$ cat config.mk
export PLATFORM = ihp-sg13g2
export DESIGN_NAME = reg_xfer_ctrl
export DESIGN_NICKNAME = d
export VERILOG_FILES = /design/src/rtl/reg_xfer_ctrl.sv
export SDC_FILE = /design/constraint.sdc
export NUM_CORES = 1
export LEC_CHECK = 0
export ABC_AREA = 1
export BUFFER_PORTS_ARGS = -buffer_cell sg13g2_buf_2
export CORE_ASPECT_RATIO = 0.8
export CORE_UTILIZATION = 31
export DETAILED_ROUTE_END_ITERATION = 6
export GPL_ROUTABILITY_DRIVEN = 0
export GPL_TIMING_DRIVEN = 0
export HOLD_SLACK_MARGIN = 0.08
export SYNTH_ARGS = -nofsm -noshare
export SYNTH_HDL_FRONTEND = slang
export SYNTH_SLANG_ARGS = --single-unit
$ cat constraint.sdc
create_clock -name CLK -period 0.8 [get_ports CLK]
set_input_delay 0.2 -clock CLK [delete_from_list [all_inputs] [get_ports CLK]]
set_output_delay 0.2 -clock CLK [all_outputs]
set_load 0.02 [all_outputs]
$ cat src/rtl/reg_xfer_ctrl.sv
// Register-transfer controller: moves an immediate, IN_PORT or register A/B value (optionally
// plus an immediate) into A and/or B. Define REG_XFER_CARRY_EN to enable the add path and CARRY.
module reg_xfer_ctrl (
   input  logic       CLK,
   input  logic       RST,
   input  logic       CMD_VALID,
   output logic       CMD_READY,
   input  logic [1:0] CMD_SRC,
   input  logic [1:0] CMD_DST,
   input  logic       CMD_ADD,
   input  logic [3:0] CMD_IMM,
   input  logic [3:0] IN_PORT,
   input  logic [3:0] A_LOADDATA,
   input  logic [3:0] B_LOADDATA,
   output logic       nA_OUT,
   output logic       nB_OUT,
   output logic       nA_ST,
   output logic       nB_ST,
   output logic [3:0] STOREDATA,
   output logic       CARRY,
   output logic       DONE
);

`ifdef REG_XFER_CARRY_EN
   localparam bit CarryEn = 1'b1;
`else
   localparam bit CarryEn = 1'b0;
`endif

   localparam logic [1:0] SrcImm = 2'b00;
   localparam logic [1:0] SrcA   = 2'b01;
   localparam logic [1:0] SrcB   = 2'b10;
   localparam logic [1:0] SrcIn  = 2'b11;

   typedef enum logic [2:0] {
      StIdle,
      StRead,
      StCalc,
      StWrite,
      StFin
   } state_e;

   state_e     state_q;
   logic [1:0] src_q;
   logic [1:0] dst_q;
   logic       add_q;
   logic [3:0] imm_q;
   logic [3:0] opnd_q;
   logic       na_out_q;
   logic       nb_out_q;
   logic       na_st_q;
   logic       nb_st_q;
   logic [3:0] storedata_q;
   logic       carry_q;
   logic       done_q;

   logic       add_applied;
   logic [4:0] sum;

   // An immediate source is the value itself; the add flag only applies to the other sources.
   assign add_applied = CarryEn && add_q && (src_q != SrcImm);
   assign sum         = {1'b0, opnd_q} + {1'b0, (add_applied ? imm_q : 4'h0)};

   always_ff @(posedge CLK or negedge RST) begin
      if (!RST) begin
         state_q     <= StIdle;
         src_q       <= SrcImm;
         dst_q       <= 2'b00;
         add_q       <= 1'b0;
         imm_q       <= 4'h0;
         opnd_q      <= 4'h0;
         na_out_q    <= 1'b1;
         nb_out_q    <= 1'b1;
         na_st_q     <= 1'b1;
         nb_st_q     <= 1'b1;
         storedata_q <= 4'h0;
         carry_q     <= 1'b0;
         done_q      <= 1'b0;
      end else begin
         // Strobes and DONE are single-cycle pulses; they default inactive every edge.
         na_out_q <= 1'b1;
         nb_out_q <= 1'b1;
         na_st_q  <= 1'b1;
         nb_st_q  <= 1'b1;
         done_q   <= 1'b0;
         unique case (state_q)
            StIdle: begin
               if (CMD_VALID) begin
                  src_q  <= CMD_SRC;
                  dst_q  <= CMD_DST;
                  add_q  <= CMD_ADD;
                  imm_q  <= CMD_IMM;
                  opnd_q <= (CMD_SRC == SrcIn) ? IN_PORT : CMD_IMM;
                  if ((CMD_SRC == SrcA) || (CMD_SRC == SrcB)) begin
                     state_q  <= StRead;
                     na_out_q <= (CMD_SRC != SrcA);
                     nb_out_q <= (CMD_SRC != SrcB);
                  end else begin
                     state_q <= StCalc;
                  end
               end
            end
            StRead: begin
               opnd_q  <= (src_q == SrcA) ? A_LOADDATA : B_LOADDATA;
               state_q <= StCalc;
            end
            StCalc: begin
               carry_q <= add_applied & sum[4];
               if (dst_q != 2'b00) begin
                  state_q     <= StWrite;
                  storedata_q <= sum[3:0];
                  na_st_q     <= ~dst_q[0];
                  nb_st_q     <= ~dst_q[1];
               end else begin
                  state_q <= StFin;
                  done_q  <= 1'b1;
               end
            end
            StWrite: begin
               state_q <= StFin;
               done_q  <= 1'b1;
            end
            StFin: begin
               state_q <= StIdle;
            end
            default: begin
               state_q <= StIdle;
            end
         endcase
      end
   end

   assign CMD_READY = (state_q == StIdle);
   assign nA_OUT    = na_out_q;
   assign nB_OUT    = nb_out_q;
   assign nA_ST     = na_st_q;
   assign nB_ST     = nb_st_q;
   assign STOREDATA = storedata_q;
   assign CARRY     = carry_q;
   assign DONE      = done_q;

endmodule

== After elaboration in Yosys (flattened, before gate mapping) ==
Index checks and enable logic that the tools add are counted.

* Eq/ne operators: 10
* Muxes and demuxes: 20
* Bitwise gates (word level): 2
* Reductions and logical operators: 7

{| class="wikitable"
|+ Operator list
! operator !! count
|-
| 4-bit two-way mux || 3
|-
| 3-bit one-hot mux with 4 select lines || 1
|-
| 1-bit two-way mux || 11
|-
| 4-bit one-hot mux with 2 select lines || 1
|-
| 3-bit by 2-bit == test with 1-bit output, second input constant || 2
|-
| 3-bit two-way mux || 2
|-
| 2-bit AND reduction || 3
|-
| 2-bit by 1-bit == test with 1-bit output, second input constant || 2
|-
| 2-bit == test, second input constant || 2
|-
| 2-bit != test, second input constant || 2
|-
| 2-bit nonzero test || 2
|-
| 3-bit by 1-bit == test with 1-bit output, second input constant || 1
|-
| 3-bit zero test || 1
|-
| 2-bit two-way mux || 1
|-
| 2-bit by 1-bit != test with 1-bit output, second input constant || 1
|-
| 1-bit NOT || 2
|-
| 1-bit one-hot mux with 2 select lines || 1
|-
| 1-bit logical OR || 1
|}

* Flip-flop bits (word level): 20
* Input port bits: 24

== Longest topological paths before layout ==
* Depth in word-level cells: 5
* Mapped depth: 8

== Worst setup path after synthesis ==
No wires, ideal clock.

* Path type: flip-flop to flip-flop
* From: reg state_q[2]
* To: reg state_q[0]
* Arrival: 0.591 ns
* Data required time: 0.672 ns
* Path slack: 0.080 ns
* Cell stages (with the launch flop): 6
* Buffers on the path: 0
* Clock period less this slack: 0.720 ns
* Cells stage by stage: dfrbpq_1 > nor2_2 > nand2_2 > inv_1 > nand2_1 > a22oi_1

* Word-level cells in the longest chain between the ends: 2
* Elaborated cells between the ends (all ways): 6
* Classes of those cells: eq/ne (4); mux (1); reduce/logical (1)

{| class="wikitable"
|+ Ends and longest elaborated chain
! what !! line !! RTL
|-
| start, declared || 43 || <nowiki>state_e state_q;</nowiki>
|-
| start signal, assigned || 66 || <nowiki>state_q <= StIdle;</nowiki>
|-
| start signal, assigned || 95 || <nowiki>state_q <= StRead;</nowiki>
|-
| start signal, assigned || 99 || <nowiki>state_q <= StCalc;</nowiki>
|-
| 3-bit zero test (*) || n/a ||
|-
| net CMD_READY || 7 || <nowiki>output logic CMD_READY,</nowiki>
|-
| 3-bit one-hot mux with 4 select lines or 2-bit != test (tied branches) || n/a ||
|}

Mark *: on every way through the listed nets, which the timed path passes. The rest lies on a longest branch.
A chain may end at the register's enable or synchronous reset.

== Final worst setup path ==
* From: reg state_q[0]
* To: reg opnd_q[1]

* Word-level cells in the longest chain between the ends: 3
* Elaborated cells between the ends (all ways): 6
* Classes of those cells: eq/ne (2); mux (1); reduce/logical (3)

{| class="wikitable"
|+ Ends and longest elaborated chain
! what !! line !! RTL
|-
| 3-bit by 1-bit == test with 1-bit output or 3-bit zero test (tied branches) || 86 || <nowiki>unique case (state_q)</nowiki>
|-
| 2-bit nonzero test (no source line) or 2-bit != test (tied branches) || n/a ||
|-
| 2-bit AND reduction (no source line) || n/a ||
|-
| end signal, assigned || 93 || <nowiki>opnd_q <= (CMD_SRC == SrcIn) ? IN_PORT : CMD_IMM;</nowiki>
|-
| end signal, assigned || 104 || <nowiki>opnd_q <= (src_q == SrcA) ? A_LOADDATA : B_LOADDATA;</nowiki>
|-
| end, declared || 48 || <nowiki>logic [3:0] opnd_q;</nowiki>
|}

Parallel ways exist; a longest one is shown, timed or not.

==> reports/qor.yml <==
status: "finished with violations"
violations: "setup timing"
placement.io_buffers: 31
grt_pass1_vias: 985
tightest_slew_ns: 0.242
detail_route.wl_per_cell_um: 22.1
power.total_mw: 4.07
rsz0062_at_grt: "true"
syn-num-nets: 151
drc: 0
r2r-end: "opnd_q[1]"
setup_viol: 11
r2r_slack_ns: -0.06
h-tree-depth: 2
holdCritPathClass: "input port to flip-flop"
initialDrtViolationCount: 40
clock-sinks: 20
worst-setup-path-type: "flip-flop to flip-flop"
synth_top_area_cell: "dfrbpq_1"
die_w_um: 121
cts_tree: "done"
fin_crit_ns: 0.856
synth.ff_latch_count: 20
fin_nets: 209
dp_hpwl_um: 3000
die_h_um: 104
hold_viol_final: 0
metal3_length_um: 1690
drv_fanout: 0
r2r_start: "state_q[0]"
hold_path_end: "nB_OUT"
n_antenna_cell: 0
clk_pin_slew_ns: 0.04
clock_latency_ns: 0.19
root_buffer: "buf_4"
fin_area_um2: 2430
grt_overflow: 0
ant_nets: 0
area_growth_pct: 31.8
final_util_pct: 44.0
worstPathArrival_ns: 0.93
numCtsBuffers: 5
synth_top_cells_by_area: "dfrbpq_1, nand2_1, nand3_1"
synthXorXnorAreaFrac_pct: 0.787
syn-mean-instance-area_um2: 14.5
cp.required_ns: 0.87
wl_um: 4050
grt_first_pass_wirelength_um: 6340
min_from: "CMD_SRC[0]"
fmax_ghz: 1.17
power.density_nw_per_um2: 1670
syn_inst: 127
worstRegToRegCells: 5
setup_ws_ns: -0.0563
ys_warn_count: 1
grt_usage_pct: 4.64
tap_cells: 0
fin_crit_sh_pct: 107
antenna_found_initial: 0
end_kind: "flip-flop"
synth_common_cells: "nand2_1, inv_1, dfrbpq_1, nand3_1, o21ai_1"
fin_setup_tns_ns: -0.290
synth-main-ff-cell: "dfrbpq_1"
ir_drop_v: 0.00888
core_um2: 5520
yosysMostFrequentCell: "nand2_1"
ctsLongestPathBuffers: 2
final_max_slew_viol_count: 0
cp_max_fo: 4
initial_core_util_pct: 33.4
synth_simple_gate_area_share_pct: 31.1
wl_metal2_um: 2190
dieArea_um2: 12600
muxShareOfSynthArea_pct: 0
synth_compound_area_share_pct: 6.39
io_pins: 35
via_per_inst: 5.28
drive_above_1_share_pct: 36.1
row_count: 17
synth_comb_area_leader: "simple AND/OR/NAND/NOR gates"
synth_top_area_share_pct: 53.1
firstDrtPassIters: 4
p_leak_nw: 204
cp-start-kind: "flip-flop"
vias: 966
dr_wl_metal4_um: 164
max_cap_viol_count: 0
syn_area_um2: 1850
grt_max_degree: 9
fin_skew_ns: 0.00395
synth_cell_types: 18
whs_path_depth: 2
postPlaceCellArea_um2: 2160
yosysSeqAreaShare_pct: 53.1
slew_headroom_pct: 90.3
==> flip-flops by register name, indices dropped and copies added (netlist names) <==
| signal | count |
|---|---|
| STOREDATA | 4 |
| opnd_q | 4 |
| nA_ST | 1 |
| dst_q | 2 |
| nA_OUT | 1 |
| DONE | 1 |
| src_q | 2 |
| nB_OUT | 1 |
| state_q | 3 |
| nB_ST | 1 |
==> cell type report <==
cell class	instances	area [µm²]
plain buffers	2	30.8
clock buffers	5	72.6
fillers	358	3090
inverters	22	131
multi-input cells	82	724
flip-flops and latches	20	985
tie cells	1	7.26
repair buffers	51	481
==> critical path: stages, from the launching register on <==
cell	delay, ns
dfrbpq_2	0.20
buf_2	0.08
o21ai_1	0.21
buf_1	0.15
nand2_1	0.06
nand2_1	0.04
==> metrics by stage <==
stage	instances	hold WS (ns)	worst slack (ns)
finish	183	0.137	-0.0563
detailed placement	162	0.285	-0.116
floorplan	127	0.254	0.0804
global placement	158	0.278	-0.0252
global route	183	0.131	-0.117
CTS	174	0.135	-0.0388
==> metal layers <==
layer   GRT usage (%)  share of wire [%]  vias to the layer above
Metal5              0                  0                        -
Metal4          0.331                4.1                        0
Metal3           6.97                 42                       30
Metal2           11.8                 54                      417
Metal1              -                  -                      519
==> report_power, final <==
part | switching (mW) | internal [mW]
Sequential | 0.131 | 1.94
Clock | 0.213 | 0.229
Combinational | 0.850 | 0.700
Total | 1.19 | 2.87
==> cells in the final DEF, fill, tap and decap left out <==
master    count
inv_1        18
nand2_1      36
xor2_1        1
nor2_2        6
o21ai_1       9
buf_8         4
nor2_1        2
dfrbpq_2      3
nor2b_1       2
buf_2        34
inv_4         1
nand2_2       7
a21oi_2       1
inv_2         3
nor3_2        1
buf_1        15
nand3_1      14
nor2b_2       1
buf_4         5
tielo         1
a22oi_1       2
dfrbpq_1     17
==> what timing repair did <==
action / CTS / global route
setup buffers: 7 / 10
gates cloned: 0 / 0
resized for setup: 13 / 5
pin swaps: 7 / 8
endpoints found under the setup margin: 15 / 16
hold buffers: 0 / 0
endpoints found under the hold margin: 0 / 0
==> worst max-delay path by stage <==
stage	startpoint	endpoint	cells past startpoint
final	state_q[0]	opnd_q[1]	5
after floorplan	state_q[2]	state_q[0]	5
after detailed placement	RST	state_q[1]	3
after CTS	state_q[2]	CMD_READY	4
after global routing	state_q[0]	opnd_q[1]	5
after global placement	CMD_SRC[1]	opnd_q[1]	7
==> logic make-up (layout without fill, tap and decap cells) <==
family | after synthesis | count (layout)
compound gates | 12 | 12
xor+xnor | 1 | 1
buf+inv | 24 | 80
flops | 20 | 20
other cells | 1 | 1
simple gates | 69 | 69
Power figures use the tool's default switching activity.
